File: config.mk
export PLATFORM = asap7
export DESIGN_NAME = seq_mult_ctrl
export DESIGN_NICKNAME = d
export VERILOG_FILES = /design/src/rtl/seq_mult_ctrl.sv
export SDC_FILE = /design/constraint.sdc
export NUM_CORES = 1
export LEC_CHECK = 0
export BUFFER_PORTS_ARGS = -buffer_cell BUFx2_ASAP7_75t_R
export CORE_UTILIZATION = 60
export CORNER = TC
export DETAILED_ROUTE_END_ITERATION = 8
export PLACE_DENSITY = 0.91
export SKIP_LAST_GASP = 1
export SLEW_MARGIN = 25
export SYNTH_ARGS = -nofsm -noshare
export SYNTH_HDL_FRONTEND = slang
export SYNTH_SLANG_ARGS = --single-unit
File: constraint.sdc
# times in ps, capacitances in fF
create_clock -name clk -period 670 [get_ports clk]
set_input_delay 67 -clock clk [delete_from_list [all_inputs] [get_ports clk]]
set_output_delay 67 -clock clk [all_outputs]
set_load 2 [all_outputs]
File: src/rtl/seq_mult_ctrl.sv
// seq_mult_ctrl: sequential shift-and-add unsigned multiplier.
// A three-state FSM (IDLE, CALC, DONE) controls a small datapath.
// The datapath holds a 2*WIDTH multiplicand, a WIDTH multiplier shift
// register, a 2*WIDTH accumulator and a bit counter.
// Optional build macro SEQ_MULT_EARLY_TERM_EN: CALC stops as soon as the
// remaining multiplier bits are all zero. The product is the same either way.
module seq_mult_ctrl #(
    parameter int WIDTH = 4
) (
    input  logic                 clk,
    input  logic                 rst,
    input  logic                 start,
    input  logic [WIDTH-1:0]     A,
    input  logic [WIDTH-1:0]     B,
    output logic                 busy,
    output logic                 done,
    output logic [2*WIDTH-1:0]   product
);

    localparam int P_W   = 2 * WIDTH;
    localparam int CNT_W = $clog2(WIDTH);

    typedef enum logic [1:0] {
        IDLE = 2'b00,
        CALC = 2'b01,
        DONE = 2'b10
    } state_t;

    state_t             state;
    state_t             state_next;
    logic               accept;
    logic               calc_end;
    logic               last;
    logic [P_W-1:0]     mcand;
    logic [WIDTH-1:0]   mplier;
    logic [P_W-1:0]     acc;
    logic [P_W-1:0]     sum;
    logic [CNT_W-1:0]   cnt;

    // The counter marks the final multiplier bit. The sum includes the current bit's partial product.
    assign last = (cnt == CNT_W'(WIDTH - 1));
    assign sum  = acc + (mplier[0] ? mcand : '0);

    // State register; reset forces IDLE regardless of start.
    always_ff @(posedge clk) begin
        if (rst) begin
            state <= IDLE;
        end else begin
            state <= state_next;
        end
    end

    // Next-state logic and the state-decoded outputs.
    always_comb begin
        state_next = state;
        accept     = 1'b0;
        calc_end   = 1'b0;
        busy       = 1'b0;
        done       = 1'b0;
        case (state)
            IDLE: begin
                if (start) begin
                    accept     = 1'b1;
                    state_next = CALC;
                end
            end
            CALC: begin
                busy = 1'b1;
`ifdef SEQ_MULT_EARLY_TERM_EN
                // Stop once the bits still to be shifted in are all zero.
                calc_end = last || (mplier[WIDTH-1:1] == '0);
`else
                calc_end = last;
`endif
                if (calc_end) begin
                    state_next = DONE;
                end
            end
            DONE: begin
                busy       = 1'b1;
                done       = 1'b1;
                state_next = IDLE;
            end
            default: begin
                state_next = IDLE;
            end
        endcase
    end

    // Shift-and-add datapath. The product register changes only when a result completes or on reset.
    always_ff @(posedge clk) begin
        if (rst) begin
            mcand   <= '0;
            mplier  <= '0;
            acc     <= '0;
            cnt     <= '0;
            product <= '0;
        end else if (accept) begin
            mcand  <= {{WIDTH{1'b0}}, A};
            mplier <= B;
            acc    <= '0;
            cnt    <= '0;
        end else if (state == CALC) begin
            acc    <= sum;
            mcand  <= mcand << 1;
            mplier <= mplier >> 1;
            cnt    <= cnt + 1'b1;
            if (calc_end) begin
                product <= sum;
            end
        end
    end

endmodule

File: asap7_excerpts/config.mk
# Some lines of asap7/config.mk
# The design's config.mk overrides what is set with ?=.
export DONT_USE_CELLS          = *x1p*_ASAP7* *xp*_ASAP7*
export DONT_USE_CELLS          += SDF* ICG*
export IO_PLACER_H             ?= M4
export IO_PLACER_V             ?= M5
export MIN_ROUTING_LAYER       ?= M2
export MIN_CLK_ROUTING_LAYER   ?= M4
export MAX_ROUTING_LAYER       ?= M7
File: asap7_excerpts/tech.lef
# Some lines of asap7/lef/asap7_tech_1x_201209.lef
LAYER M1
  TYPE ROUTING ;
  DIRECTION VERTICAL ;
  PITCH 0.036 ;
  WIDTH 0.018 ;
END M1
LAYER M2
  TYPE ROUTING ;
  DIRECTION HORIZONTAL ;
  WIDTH 0.018 ;
  PITCH 0.045 0.036 ;
END M2
LAYER M3
  TYPE ROUTING ;
  DIRECTION VERTICAL ;
  PITCH 0.036 ;
  WIDTH 0.018 ;
END M3
LAYER M4
  TYPE ROUTING ;
  DIRECTION HORIZONTAL ;
  PITCH 0.048 ;
  WIDTH 0.024 ;
END M4
LAYER M5
  TYPE ROUTING ;
  DIRECTION VERTICAL ;
  PITCH 0.048 ;
  WIDTH 0.024 ;
END M5
LAYER M6
  TYPE ROUTING ;
  DIRECTION HORIZONTAL ;
  PITCH 0.064 ;
  WIDTH 0.032 ;
END M6
LAYER M7
  TYPE ROUTING ;
  DIRECTION VERTICAL ;
  PITCH 0.064 ;
  WIDTH 0.032 ;
  TYPE ROUTING ;
  DIRECTION VERTICAL ;
END M7
# Some lines of asap7/lef/asap7sc7p5t_28_R_1x_220121a.lef
SITE asap7sc7p5t
  CLASS CORE ;
  SIZE 0.054 BY 0.270 ;
END asap7sc7p5t
File: asap7_excerpts/setRC.tcl
# Some lines of asap7/setRC.tcl
# Resistance in kohm and capacitance in fF, per um of wire. Final timing uses extracted values instead.
set_layer_rc -layer M2 -resistance 4.62311E-02 -capacitance 1.84542E-01
set_layer_rc -layer M3 -resistance 3.63251E-02 -capacitance 1.53955E-01
set_layer_rc -layer M4 -resistance 2.03083E-02 -capacitance 1.89434E-01
set_layer_rc -layer M5 -resistance 1.93005E-02 -capacitance 1.71593E-01
set_layer_rc -layer M6 -resistance 1.18619E-02 -capacitance 1.76146E-01
set_layer_rc -layer M7 -resistance 1.25311E-02 -capacitance 1.47030E-01
set_wire_rc -signal -resistance 3.23151E-02 -capacitance 1.73323E-01
set_wire_rc -clock -resistance 5.13971E-02 -capacitance 1.44549E-01
File: asap7_excerpts/cells.lib
/* Excerpt of the cell library that the flow read, with its values unchanged. It holds, for a
   selection of cell families, the type with the most total area after synthesis (run 1). It also
   covers part of the worst setup path after layout (run 1). Some of that path's arcs have their
   delay table, with only the index points near the path's slews and loads. Of an arc's conditions,
   only those that set its delay on the path are kept. Units and nominal conditions, the same in
   each file, are given once. Everything else is left out. */
/* asap7/lib/NLDM/asap7sc7p5t_INVBUF_RVT_TT_nldm_220122.lib.gz */
library (asap7sc7p5t_INVBUF_RVT_TT_nldm_211120) {
  delay_model : table_lookup;
  capacitive_load_unit (1,ff);
  leakage_power_unit : "1pW";
  time_unit : "1ps";
  voltage_unit : "1V";
  nom_temperature : 25;
  nom_voltage : 0.7;
  operating_conditions (PVT_0P7V_25C) {
    process : 1;
    temperature : 25;
    voltage : 0.7;
  }
  cell (INVx1_ASAP7_75t_R) {
    area : 0.04374;
    leakage_power () {
      value : 51.1588;
    }
    pin (Y) {
      direction : output;
      function : "!A";
      max_capacitance : 46.08;
    }
    pin (A) {
      direction : input;
      capacitance : 0.619928;
    }
  }
}
/* asap7/lib/NLDM/asap7sc7p5t_OA_RVT_TT_nldm_211120.lib.gz */
library (asap7sc7p5t_OA_RVT_TT_nldm_211120) {
  lu_table_template (delay_template_7x7_x1) {
    variable_1 : input_net_transition;
    variable_2 : total_output_net_capacitance;
  }
  cell (OA21x2_ASAP7_75t_R) {
    area : 0.10206;
    leakage_power () {
      value : 177.822;
    }
    pin (Y) {
      direction : output;
      function : "(A1 * B) + (A2 * B)";
      max_capacitance : 92.16;
      timing () {
        related_pin : "B";
        timing_sense : positive_unate;
        timing_type : combinational;
        when : "(A1 * !A2)";
        cell_fall (delay_template_7x7_x1) {
          index_1 ("20, 40");
          index_2 ("1.44, 2.88, 5.76");
          values ( \
            "22.3075, 25.2924, 30.4652", \
            "28.3945, 31.4929, 36.7573" \
          );
        }
      }
    }
    pin (A1) {
      direction : input;
      capacitance : 0.554684;
    }
    pin (A2) {
      direction : input;
      capacitance : 0.584891;
    }
    pin (B) {
      direction : input;
      capacitance : 0.572654;
    }
  }
}
/* asap7/lib/NLDM/asap7sc7p5t_SEQ_RVT_TT_nldm_220123.lib */
library (asap7sc7p5t_SEQ_RVT_TT_nldm_220123) {
  cell (DFFHQNx1_ASAP7_75t_R) {
    area : 0.2916;
    leakage_power () {
      value : 229.737;
    }
    pin (QN) {
      direction : output;
      function : "IQN";
      max_capacitance : 46.08;
    }
    pin (CLK) {
      direction : input;
      capacitance : 0.474736;
    }
    pin (D) {
      direction : input;
      capacitance : 0.558822;
    }
    ff (IQN,IQNN) {
      clocked_on : "CLK";
      next_state : "!D";
    }
  }
}
/* asap7/lib/NLDM/asap7sc7p5t_SIMPLE_RVT_TT_nldm_211120.lib.gz */
library (asap7sc7p5t_SIMPLE_RVT_TT_nldm_211120) {
  lu_table_template (delay_template_7x7_x1) {
    variable_1 : input_net_transition;
    variable_2 : total_output_net_capacitance;
  }
  cell (FAx1_ASAP7_75t_R) {
    area : 0.20412;
    pin (CON) {
      direction : output;
      function : "(!A * !B) + (!A * !CI) + (!B * !CI)";
      max_capacitance : 46.08;
      timing () {
        related_pin : "B";
        timing_sense : negative_unate;
        timing_type : combinational;
        when : "(!A * CI)";
        cell_rise (delay_template_7x7_x1) {
          index_1 ("10, 20, 40");
          index_2 ("1.44, 2.88");
          values ( \
            "27.8644, 39.2851", \
            "31.0582, 42.4856", \
            "37.3889, 48.8179" \
          );
        }
      }
    }
    pin (SN) {
      direction : output;
      function : "(A * B * !CI) + (A * !B * CI) + (!A * B * CI) + (!A * !B * !CI)";
      max_capacitance : 46.08;
    }
    pin (A) {
      direction : input;
      capacitance : 1.82696;
    }
    pin (B) {
      direction : input;
      capacitance : 1.99671;
    }
    pin (CI) {
      direction : input;
      capacitance : 1.49446;
    }
  }
  cell (NAND2x1_ASAP7_75t_R) {
    area : 0.08748;
    leakage_power () {
      value : 91.2355;
    }
    pin (Y) {
      direction : output;
      function : "(!A) + (!B)";
      max_capacitance : 46.08;
    }
    pin (A) {
      direction : input;
      capacitance : 0.990183;
    }
    pin (B) {
      direction : input;
      capacitance : 0.990331;
    }
  }
  cell (OR3x1_ASAP7_75t_R) {
    area : 0.08748;
    leakage_power () {
      value : 98.7865;
    }
    pin (Y) {
      direction : output;
      function : "(A) + (B) + (C)";
      max_capacitance : 46.08;
      timing () {
        related_pin : "B";
        timing_sense : positive_unate;
        timing_type : combinational;
        cell_fall (delay_template_7x7_x1) {
          index_1 ("160, 320");
          index_2 ("1.44, 2.88");
          values ( \
            "56.285, 62.7755", \
            "72.1708, 79.2073" \
          );
        }
      }
    }
    pin (A) {
      direction : input;
      capacitance : 0.591509;
    }
    pin (B) {
      direction : input;
      capacitance : 0.553062;
    }
    pin (C) {
      direction : input;
      capacitance : 0.553348;
    }
  }
  cell (XNOR2x2_ASAP7_75t_R) {
    area : 0.16038;
    pin (Y) {
      direction : output;
      function : "(A * B) + (!A * !B)";
      max_capacitance : 92.16;
      timing () {
        related_pin : "A";
        timing_sense : negative_unate;
        timing_type : combinational;
        when : "!B";
        cell_fall (delay_template_7x7_x1) {
          index_1 ("10, 20");
          index_2 ("1.44, 2.88, 5.76");
          values ( \
            "35.4331, 39.0641, 44.9863", \
            "38.5392, 42.1549, 48.0828" \
          );
        }
      }
    }
    pin (A) {
      direction : input;
      capacitance : 0.972655;
    }
    pin (B) {
      direction : input;
      capacitance : 0.940348;
    }
  }
}
# The excerpt's cells in the synthesized netlist (run 1)
# synth_cell_usage
lib_cell	count	area_um2
DFFHQNx1	32	9.331
NAND2x1	19	1.662
OR3x1	18	1.575
OA21x2	14	1.429
INVx1	27	1.181
XNOR2x2	6	0.962
FAx1	1	0.204
other types (27)	117	12.728
all cells	234	29.073

# Worst setup path after layout (run 1), arc by arc
# Extracted parasitics: loads include the wires, and delays are computed at the effective capacitance, not at the whole load.
# layout_launch
kind	reg2reg
launch_clock_arrival_ps	50.2
# layout_arcs
lib_cell	arc	edge_in_out	input_wire_delay_ps	input_transition_ps	fanout	output_load_fF	cell_delay_ps
DFFHQNx1	CLK to QN	rise to fall	0.0	28.1	27	21.71	130.6
OR3x1	B to Y	fall to fall	3.9	168.1	2	2.68	62.6
FAx1	B to CON	fall to rise	0.1	28.4	2	1.71	35.9
INVx1	A to Y	rise to fall	0.1	52.0	4	2.76	26.5
OR4x1	D to Y	fall to fall	0.1	30.5	2	2.14	48.5
OA21x2	B to Y	fall to fall	0.2	27.2	2	1.77	25.1
NAND2x1	B to Y	fall to rise	0.1	12.6	1	1.06	12.4
XNOR2x2	A to Y	rise to fall	0.1	17.8	2	1.80	38.7
OA31x2	A3 to Y	fall to fall	0.1	13.3	1	0.81	24.3
# layout_path_end
t_arrival_ps	459.7
required_ps	717.9
setup_slack_ps	258.2

==> reports/qor.tcl, run 1 <==
set qor(pwr_density_cell_nw_per_um2) 3600
set qor(first_global_vias) 1950
set qor(clock_tree.root_cell) {BUFx2_ASAP7_75t_R}
set qor(tritoncts.num_buffers) 5
set qor(gpl.final_weighted_congestion) 0.547
set qor(clkTransAtPathRegs_ps) 31
set qor(layout.nets) 258
set qor(synth.ff_latch_count) 32
set qor(post_synth_instance_area_um2) 29.1
set qor(timing.final.crit_period_ps) 412
set qor(synth.distinct_cells) 34
set qor(final.period_utilization) 0.615
set qor(critical_path_required_ps) 718
set qor(status) {finished clean}
set qor(grt_util_all_layers) 0.0868
set qor(drtIter0Drc) 37
set qor(dpl.cell_count) 289
set qor(cts_hold_buf) 0
set qor(post-synth-top-area-cell) {DFFHQNx1_ASAP7_75t_R}
set qor(final_cell_area_um2) 31.2
set qor(placed_area_um2) 30.5
set qor(clock-sinks) 32
set qor(post-route-drc-count) 0
set qor(fmax_mhz) 2430
set qor(fp.coreArea_um2) 46.7
set qor(rows) 25
set qor(synth.top_cell.area_share) 0.321
set qor(post-route-worst-setup-slack_ps) 258
set qor(floorplan.die.height_um) 8.96
set qor(synthesis.nets) 246
set qor(post_cts.repair.setup_buffers) 0
set qor(wire_per_inst_um) 1.74
set qor(post-place-ws_ps) 266
set qor(routed_wirelength_um) 517
set qor(hold_path.class) {input port to register}
set qor(slew_headroom) 0.353
set qor(sequential_to_total_area_share_from_yosys_stat) 0.321
set qor(setup_crit_end_kind) {register}
set qor(cp.arrival_ps) 460
set qor(dr_total_vias) 2083
set qor(grt_max_degree) 28
set qor(asyncSetResetFlopFracSynth) 0
set qor(design.die.area_um2) 80.3
set qor(io-pin-count) 21
set qor(setup-violations-final) 0
set qor(postSynth.topFlopCell) {DFFHQNx1_ASAP7_75t_R}
set qor(startpoint_types) {register}
set qor(n_antenna_cell) 0
set qor(rsz0062_at_grt) {false}
set qor(clk_path_buf_depth) 2
set qor(core_occupancy_in_the_finished_layout) 0.668
set qor(setup.worst_path.class) {register to register}
set qor(place.detailed.hpwl_um) 383
set qor(ys_warn_count) 1
set qor(global_route_wire_length_before_repair_um) 871
set qor(cts.htree.levels) 2
set qor(cts_tree) {done}
set qor(initial_core_util) 0.623
set qor(yosys.cell_count.top_type) {DFFHQNx1_ASAP7_75t_R}
set qor(cp_max_fo) 27
set qor(area_growth_syn_to_layout_pct) 7.17
set qor(drt-pass1-iter-count) 6
set qor(drive_above_1_share) 0.352
set qor(synth.top_cells.by_count) {DFFHQNx1_ASAP7_75t_R (32), INVx1_ASAP7_75t_R (27), NAND2x1_ASAP7_75t_R (19)}
set qor(report.final.slew_viol_count) 0
set qor(post_cts_resize_count) 0
set qor(avgSynthCellArea_um2) 0.124
set qor(vias_per_cell) 7.01
set qor(total_count_of_hold_check_failures_in_the_final_report) 0
set qor(final_cells) 297
set qor(vdd.ir_drop.worst_uv) 935
set qor(die_width_um) 8.96
set qor(worst-slew-pin-transition_ps) 207
set qor(antenna_left) 0
set qor(place.port_buffers) 20
set qor(post_synth_inst_count) 234
set qor(worst_skew_pair.late_latency_ps) 51
set qor(p_leak_uw) 0.0282
set qor(drv_cap) 0
set qor(setup-tns-final_ps) 0
set qor(top_cells_by_area_in_the_synthesized_netlist) {DFFHQNx1_ASAP7_75t_R (32%), NAND2x1_ASAP7_75t_R (5.7%), OR3x1_ASAP7_75t_R (5.4%), OA21x2_ASAP7_75t_R (4.9%), OA211x2_ASAP7_75t_R (4.8%)}
set qor(final.setup_skew_ps) 4.51
set qor(grt_remaining_overflow) 0
-- final cells by class --
type / count / area, um^2
Multi-Input combinational cell: 160 / 17.1
Fill cell: 236 / 15.5
Sequential cell: 32 / 9.33
Timing Repair Buffer: 20 / 1.46
Tap cell: 50 / 1.46
Inverter: 27 / 1.18
Clock buffer: 8 / 0.627
-- registers in the layout (all words and copies together), names as in the netlist --
signal   flops
mcand        8
cnt          2
acc          8
mplier       4
product      8
state        2
-- layout by cell type, fill, tap and decap left out, drive strengths merged --
master and n:
FA 1, AO32 1, MAJ 2, AO211 1, NAND2 19, OR2 9, NOR3 1, NOR2 9
OR4 4, AND3 9, OAI22 4, OA211 12, INV 27, OA31 1, OR5 1, AO22 3
AND2 11, XOR2 2, AO21 8, BUF 28, AOI211 2, OR3 18, DFFHQN 32, OA22 1
OAI21 9, OA21 14, AOI21 1, AND4 6, AO221 4, XNOR2 7
-- worst max-delay path: stages (launching register included) --
cell,delay (ps)
DFFHQNx1_ASAP7_75t_R,131
OR3x1_ASAP7_75t_R,63
FAx1_ASAP7_75t_R,36
INVx1_ASAP7_75t_R,26
OR4x1_ASAP7_75t_R,49
OA21x2_ASAP7_75t_R,25
NAND2x1_ASAP7_75t_R,12
XNOR2x2_ASAP7_75t_R,39
OA31x2_ASAP7_75t_R,24
-- metal layers --
metal,track usage,up-vias,wire length [um]
M7,0,-,0
M6,0,0,0
M5,0.0203,0,16
M4,0.0378,19,62
M3,0.176,137,252
M2,0.187,1100,185
M1,-,827,-
-- through the flow --
step	power [uW]	hold slack [ps]
2_1_floorplan	81.3	50.4
3_3_place_gp	82.4	51.2
3_5_place_dp	82.6	52.4
4_1_cts	112	45.9
5_1_grt	115	45.9
6_report	112	47.5
-- power by group --
| group | switching (uW) | internal (uW) | total, uW |
|---|---|---|---|
| clock network | 18.5 | 13.2 | 31.7 |
| registers | 4.96 | 58.9 | 63.9 |
| logic | 8.30 | 8.18 | 16.5 |
-- final timing paths --
kind | start | end | slack (ps) | depth (start not counted)
setup / recovery | mplier[0] | product[4] | 258 | 8
setup reg to reg | mplier[0] | product[4] | 258 | 8
hold / removal | A[0] | mcand[0] | 47 | 3
hold reg to reg | mplier[2] | mplier[1] | 52 | 1
-- logic make-up after synthesis --
| family | share of synthesized area |
|---|---|
| AOI/OAI and AO/OA | 0.252 |
| xor gates and xnor gates | 0.0502 |
| adders and majority gates | 0.0160 |
| buffers and inverters | 0.0908 |
| and+or+nand+nor | 0.270 |
| DFF | 0.321 |
Note: power is estimated with default switching activity, not from simulation.
==> inputs of run 2 (changes only) <==
Settings changed: CORE_UTILIZATION 60 to 59, PLACE_DENSITY 0.91 to 0.9.
Clock period 670 ps to 420 ps, I/O delays scaled along.
==> run 2 against run 1 <==
  * Combinational power rose by 73%
  * Utilization about the same
  * Sequential power is 56% higher
  * Die area is 1.3% higher
  * Critical path type unchanged
  * Clock-buffer cell count is 1 lower
  * Clock power rose by 80%
  * Critical path depth unchanged
  * Critical endpoint is now acc[4]
  * Power grew 66%
  * Largest cell class unchanged
==> reports/qor.tcl, run 2 (synthesized netlist as in run 1, its figures left out) <==
set qor(status) {finished clean}
set qor(setup_crit_end_kind) {register}
set qor(global_route_wire_length_before_repair_um) 862
set qor(grt_max_degree) 23
set qor(cp_max_fo) 6
set qor(gpl.final_weighted_congestion) 0.524
set qor(critical_path_required_ps) 470
set qor(place.detailed.hpwl_um) 391
set qor(cp_slowest_cell) {DFFHQNx1_ASAP7_75t_R}
set qor(floorplan.die.height_um) 9.02
set qor(drive_above_1_share) 0.357
set qor(design.die.area_um2) 81.3
set qor(clkTransAtPathRegs_ps) 33
set qor(setup-violations-final) 0
set qor(timing.critical_path.slowest_cell_delay_ps) 74
set qor(drt-pass1-iter-count) 2
set qor(total_count_of_hold_check_failures_in_the_final_report) 0
set qor(rows) 25
set qor(p_leak_uw) 0.0286
set qor(rr_worst_depth) 8
set qor(final.setup_skew_ps) 4.99
set qor(wire_per_inst_um) 1.74
set qor(antenna_left) 0
set qor(hold_path.class) {input port to register}
set qor(setup-tns-final_ps) 0
set qor(pwr_density_cell_nw_per_um2) 5910
set qor(post_cts.repair.setup_buffers) 0
set qor(routed_wirelength_um) 519
set qor(reg_top3) {acc: 8 flops, mcand: 8 flops, product: 8 flops}
set qor(p_total_uw) 186
set qor(final_cells) 299
set qor(clock-sinks) 32
set qor(cts_hold_buf) 0
set qor(rsz0062_at_grt) {false}
set qor(worst_skew_pair.late_latency_ps) 52
set qor(post-route-drc-count) 0
set qor(grt_util_all_layers) 0.0852
set qor(grt_remaining_overflow) 0
set qor(clk_path_buf_depth) 2
set qor(most-common-layout-cells) {DFFHQNx1_ASAP7_75t_R (32), INVx1_ASAP7_75t_R (27), BUFx2_ASAP7_75t_R (26)}
set qor(vias_per_cell) 7.15
set qor(place.port_buffers) 20
set qor(slew_headroom) 0.651
set qor(final.period_utilization) 0.797
set qor(crit_family) {simple AND/OR/NAND/NOR gates}
set qor(initial_core_util) 0.618
set qor(cts.htree.levels) 2
set qor(layout.cells.most_common) {DFFHQNx1_ASAP7_75t_R}
set qor(io-pin-count) 21
set qor(n_antenna_cell) 0
set qor(setup.worst_path.class) {register to register}
set qor(hold-path-cell-count) 2
set qor(tritoncts.num_buffers) 5
set qor(dr_total_vias) 2137
set qor(area_growth_syn_to_layout_pct) 8.07
set qor(worst-slew-pin-transition_ps) 112
set qor(timing.critical_path.buf_inv) 1
set qor(cpMostUsedCell) {OA21x2_ASAP7_75t_R}
set qor(fp.coreArea_um2) 47.0
set qor(report.final.slew_viol_count) 0
set qor(cts_tree) {done}
set qor(dpl.cell_count) 291
set qor(timing.final.crit_period_ps) 335
set qor(fmax_mhz) 2990
set qor(drv_cap) 0
set qor(startpoint_types) {register}
set qor(post_cts_resize_count) 0
set qor(cp.arrival_ps) 385
set qor(first_global_vias) 1935
set qor(die_width_um) 9.02
set qor(clock_tree.root_cell) {BUFx2_ASAP7_75t_R}
set qor(post-route-worst-setup-slack_ps) 85.2
set qor(post-place-ws_ps) 92.8
set qor(layout.nets) 260
set qor(drtIter0Drc) 49
set qor(crit_path_cell_trace) {OR3x1 -> FAx1 -> INVx1 -> OR4x1 -> OA21x2 -> NAND2x1 -> XNOR2x2 -> OA21x2}
set qor(logic_depth_of_the_worst_path_buffers_included) 8
set qor(vdd.ir_drop.worst_uv) 1340
==> run 2: cell types whose count changed in the layout (fill, tap and decap cells not counted), sizes merged <==
cell,delta
INV,+1
BUF,+1
==> run 2: worst paths after layout <==
| path | start | endpoint | slack, ps |
|---|---|---|---|
| setup / recovery | mplier[0] | acc[4] | 85 |
| hold / removal | rst | mplier[1] | 20 |
| setup reg to reg | mplier[0] | acc[4] | 85 |
| hold reg to reg | mplier[2] | mplier[1] | 51 |
==> run 2: final cells by class <==
| cell class | instances | area, um^2 |
|---|---|---|
| multi-input cells | 160 | 17.1 |
| clock inverters | 1 | 0.0729 |
| fillers | 225 | 15.6 |
| flip-flops and latches | 32 | 9.33 |
| repair buffers | 22 | 1.63 |
| inverters | 27 | 1.18 |
| well taps | 50 | 1.46 |
| clock buffers | 7 | 0.642 |
==> run 2: layer usage <==
metal	up-vias	part of all wire	wire (um)	global-route usage
M7	-	0	0	0
M6	0	0	0	0
M5	0	0.027	14	0.0229
M4	24	0.11	57	0.0307
M3	135	0.50	260	0.170
M2	1146	0.36	187	0.190
M1	832	-	-	-
==> run 2: power by group <==
part	leakage (uW)	internal [uW]	switching [uW]	total, uW
sequential	0.00710	94.0	6.14	100
combinational	0.0207	13.5	15.0	28.5
clock	0.000793	25.3	31.8	57.1
==> run 2: through the flow <==
step                area, um^2  utilization  hold WS [ps]
CTS                       31.4        0.668          19.7
finish                    31.4        0.668          20.3
global route              31.4        0.668          18.1
floorplan                 29.1            -          50.4
detailed placement        30.7        0.653          52.3
global placement          30.7        0.653          51.5
==> inputs of run 3 (changes only) <==
Settings changed: ABC_AREA set to 1.
Clock period 420 ps to 340 ps, I/O delays scaled along.
==> run 3 against run 2 <==
  * Non-clock buffer count increased by 2
  * Via count decreased by 14%
  * Sequential share of layout area increased by 0.59 points
  * Synthesized cell count decreased by 4.3%
  * Sequential cell count unchanged
  * Sequential power increased by 19%
  * Fmax increased by 13%
  * Worst hold slack got worse by 9.0 ps
  * Highest routed layer unchanged
  * Combinational power increased by 20%
  * Die area decreased by 4.0%
  * Clock power increased by 16%
  * Critical endpoint is now product[7]
==> reports/qor.tcl, run 3 <==
set qor(drtIter0Drc) 17
set qor(rr_worst_depth) 9
set qor(postSynth.topFlopCell) {DFFHQNx1_ASAP7_75t_R}
set qor(post-route-drc-count) 0
set qor(synth.top_cells.by_count) {INVx1_ASAP7_75t_R (37), DFFHQNx1_ASAP7_75t_R (32), AO21x1_ASAP7_75t_R (24)}
set qor(startpoint_types) {register}
set qor(netSwitchingFraction) 0.286
set qor(yosys.cell_count.top_type) {INVx1_ASAP7_75t_R}
set qor(ff_latch_area_um2) 9.33
set qor(grt_remaining_overflow) 0
set qor(status) {finished clean}
set qor(cts_tree) {done}
set qor(place.detailed.hpwl_um) 350
set qor(rrSetupSlack_ps) 43
set qor(worstSetupStartpoint) {mplier[0]}
set qor(cp_max_fo) 7
set qor(post-place-ws_ps) 47.8
set qor(num-fill-cells) 253
set qor(cts.htree.levels) 2
set qor(critical_path_required_ps) 379
set qor(area_growth_syn_to_layout_pct) 11.7
set qor(die_width_um) 8.84
set qor(fp.coreArea_um2) 45.9
set qor(clkTransAtPathRegs_ps) 32
set qor(hold_path_origin) {B[3]}
set qor(post_cts.repair.setup_buffers) 0
set qor(global_route.usage.m4) 0.0261
set qor(dpl.cell_count) 291
set qor(grt_use_m2) 0.161
set qor(hold-path-cell-count) 3
set qor(design.die.area_um2) 78.1
set qor(report.final.slew_viol_count) 0
set qor(m3_usage) 0.152
set qor(setup-violations-final) 0
set qor(grt_util_all_layers) 0.0781
set qor(synth_compound_area_frac) 0.265
set qor(ys_warn_count) 1
set qor(hold_path.class) {input port to register}
set qor(synth.top_cell.area_share) 0.338
set qor(worstReg2RegStart) {mplier[0]}
set qor(post-route-worst-setup-slack_ps) 43.4
set qor(pwr_density_cell_nw_per_um2) 7130
set qor(worst_skew_pair.late_latency_ps) 53
set qor(synth.distinct_cells) 24
set qor(vias_per_cell) 6.15
set qor(setup.worst_path.class) {register to register}
set qor(synth-adder-area-share) 0.00740
set qor(dr_total_vias) 1840
set qor(setup_crit_end_kind) {register}
set qor(sequential_to_total_area_share_from_yosys_stat) 0.338
set qor(avgSynthCellArea_um2) 0.123
set qor(first_global_vias) 1814
set qor(synth.ff_latch_count) 32
set qor(rsz0062_at_grt) {false}
set qor(wire_per_inst_um) 1.51
set qor(grt_max_degree) 13
set qor(layout.cells.most_common) {INVx1_ASAP7_75t_R}
set qor(synth_xor_area_frac) 0.0640
set qor(p_leak_uw) 0.0274
set qor(reg2reg_to) {product[7]}
set qor(layout.nets) 260
set qor(io-pin-count) 21
set qor(reg_top3) {acc: 8 flops, mcand: 8 flops, product: 8 flops}
set qor(cp.arrival_ps) 335
set qor(fmax_mhz) 3370
set qor(drt-pass1-iter-count) 2
set qor(synth_comb_area_leader) {compound AO/OA/AOI/OAI gates}
set qor(place.port_buffers) 20
set qor(cell_internal_pwr_uw) 157
set qor(post-synth-top-area-cell) {DFFHQNx1_ASAP7_75t_R}
set qor(vdd.ir_drop.worst_uv) 1550
set qor(drive_above_1_share) 0.309
set qor(synthesis.nets) 236
set qor(n_antenna_cell) 0
set qor(switchingPower_uw) 63.0
set qor(post_synth_instance_area_um2) 27.6
set qor(tritoncts.num_buffers) 5
set qor(setup-tns-final_ps) 0
set qor(gpl.final_weighted_congestion) 0.496
set qor(clk_path_buf_depth) 2
set qor(timing.final.crit_period_ps) 297
set qor(post_synth_and_or_nand_nor_area_fraction) 0.234
set qor(post_synth_inst_count) 224
set qor(worst_min_delay_path_endpoint) {mplier[3]}
set qor(power_frac_comb) 0.156
set qor(multiInputGateArea_um2) 15.7
set qor(floorplan.die.height_um) 8.84
set qor(portion_of_total_power_attributed_to_sequential_cells) 0.542
set qor(initial_core_util) 0.601
set qor(final.period_utilization) 0.872
set qor(clock-sinks) 32
set qor(top_usage_layer_grt) {M2}
set qor(routed_wirelength_um) 452
set qor(most-common-layout-cells) {INVx1_ASAP7_75t_R (37), DFFHQNx1_ASAP7_75t_R (32), BUFx2_ASAP7_75t_R (25)}
set qor(total_count_of_hold_check_failures_in_the_final_report) 0
set qor(cts_hold_buf) 0
set qor(top_cells_by_area_in_the_synthesized_netlist) {DFFHQNx1_ASAP7_75t_R (34%), AOI21x1_ASAP7_75t_R (8.0%), AO21x1_ASAP7_75t_R (7.6%), NOR2x1_ASAP7_75t_R (6.7%), INVx1_ASAP7_75t_R (5.9%)}
set qor(global_route_wire_length_before_repair_um) 750
set qor(final_cells) 299
set qor(final.setup_skew_ps) 4.51
set qor(post_cts_resize_count) 0
set qor(clock_tree.root_cell) {BUFx2_ASAP7_75t_R}
set qor(drv_cap) 0
set qor(asyncSetResetFlopFracSynth) 0
set qor(slew_headroom) 0.760
set qor(rows) 25
set qor(antenna_left) 0
set qor(worst-slew-pin-transition_ps) 76.8
set qor(p_clk_frac) 0.302
-- run 3: changes by cell type in the layout (fill, tap and decap cells not counted), sizes merged, moves of 7 or more --
cell   change
NOR2      +19
AOI21     +18
OR3       -18
AO21      +16
INV       +13
OA211     -12
OR2        -8
XOR2       +8
OA21       -7
-- run 3: layout make-up --
cell class / instances / area share
Clock buffer: 7 / 0.0194
Sequential cell: 32 / 0.303
Clock inverter: 1 / 0.00237
Inverter: 40 / 0.0582
Tap cell: 50 / 0.0473
Timing Repair Buffer: 24 / 0.0587
Multi-Input combinational cell: 145 / 0.511
-- run 3: worst max path at each step --
| stage | to | slack (ps) | depth (start not counted) |
|---|---|---|---|
| floorplan | product[4] | 58 | 9 |
| detailed placement | product[7] | 48 | 9 |
| finish | product[7] | 43 | 9 |
| CTS | product[7] | 46 | 9 |
| global placement | product[6] | 53 | 9 |
| global route | product[7] | 33 | 9 |
-- run 3: per-layer routing --
layer	part of all wire	up-vias	wire [um]
M4	0.077	21	35
M2	0.39	969	175
M5	0.053	0	24
M1	-	762	-
M7	0	-	0
M3	0.48	88	217
M6	0	0	0
-- run 3: metrics by stage --
step / total power (uW) / utilization / hold WS [ps] / area [um^2]
floorplan: 154 / - / 57.6 / 27.6
global placement: 158 / 0.656 / 65.9 / 30.1
detailed placement: 158 / 0.656 / 65.6 / 30.1
CTS: 220 / 0.671 / 11.1 / 30.8
global route: 226 / 0.671 / 7.02 / 30.8
finish: 220 / 0.671 / 11.4 / 30.8
-- run 3: power by group through the flow --
stage	Sequential [uW]	Combinational [uW]	Clock, uW
5_1_grt	119	35.8	70.6
6_report	119	34.2	66.4
2_1_floorplan	123	30.2	0
4_1_cts	119	34.2	67.1
3_5_place_dp	124	33.9	0
3_3_place_gp	124	33.5	0
-- run 3: kinds of logic after synthesis --
group	count (synthesis)
XOR/XNOR	11
buffers and inverters	47
AO/OA/AOI/OAI	69
AND/OR/NAND/NOR	64
adder cells (fa/ha/maj)	1
flip-flops	32
-- run 3: critical path, stage by stage, from the launching register on --
cell,delay (ps)
DFFHQNx1_ASAP7_75t_R,81
BUFx3_ASAP7_75t_R,42
NOR2x1_ASAP7_75t_R,24
XOR2x2_ASAP7_75t_R,46
NAND2x1_ASAP7_75t_R,15
NOR2x1_ASAP7_75t_R,15
NAND2x1_ASAP7_75t_R,12
AOI21x1_ASAP7_75t_R,14
NOR2x1_ASAP7_75t_R,16
AOI21x1_ASAP7_75t_R,15
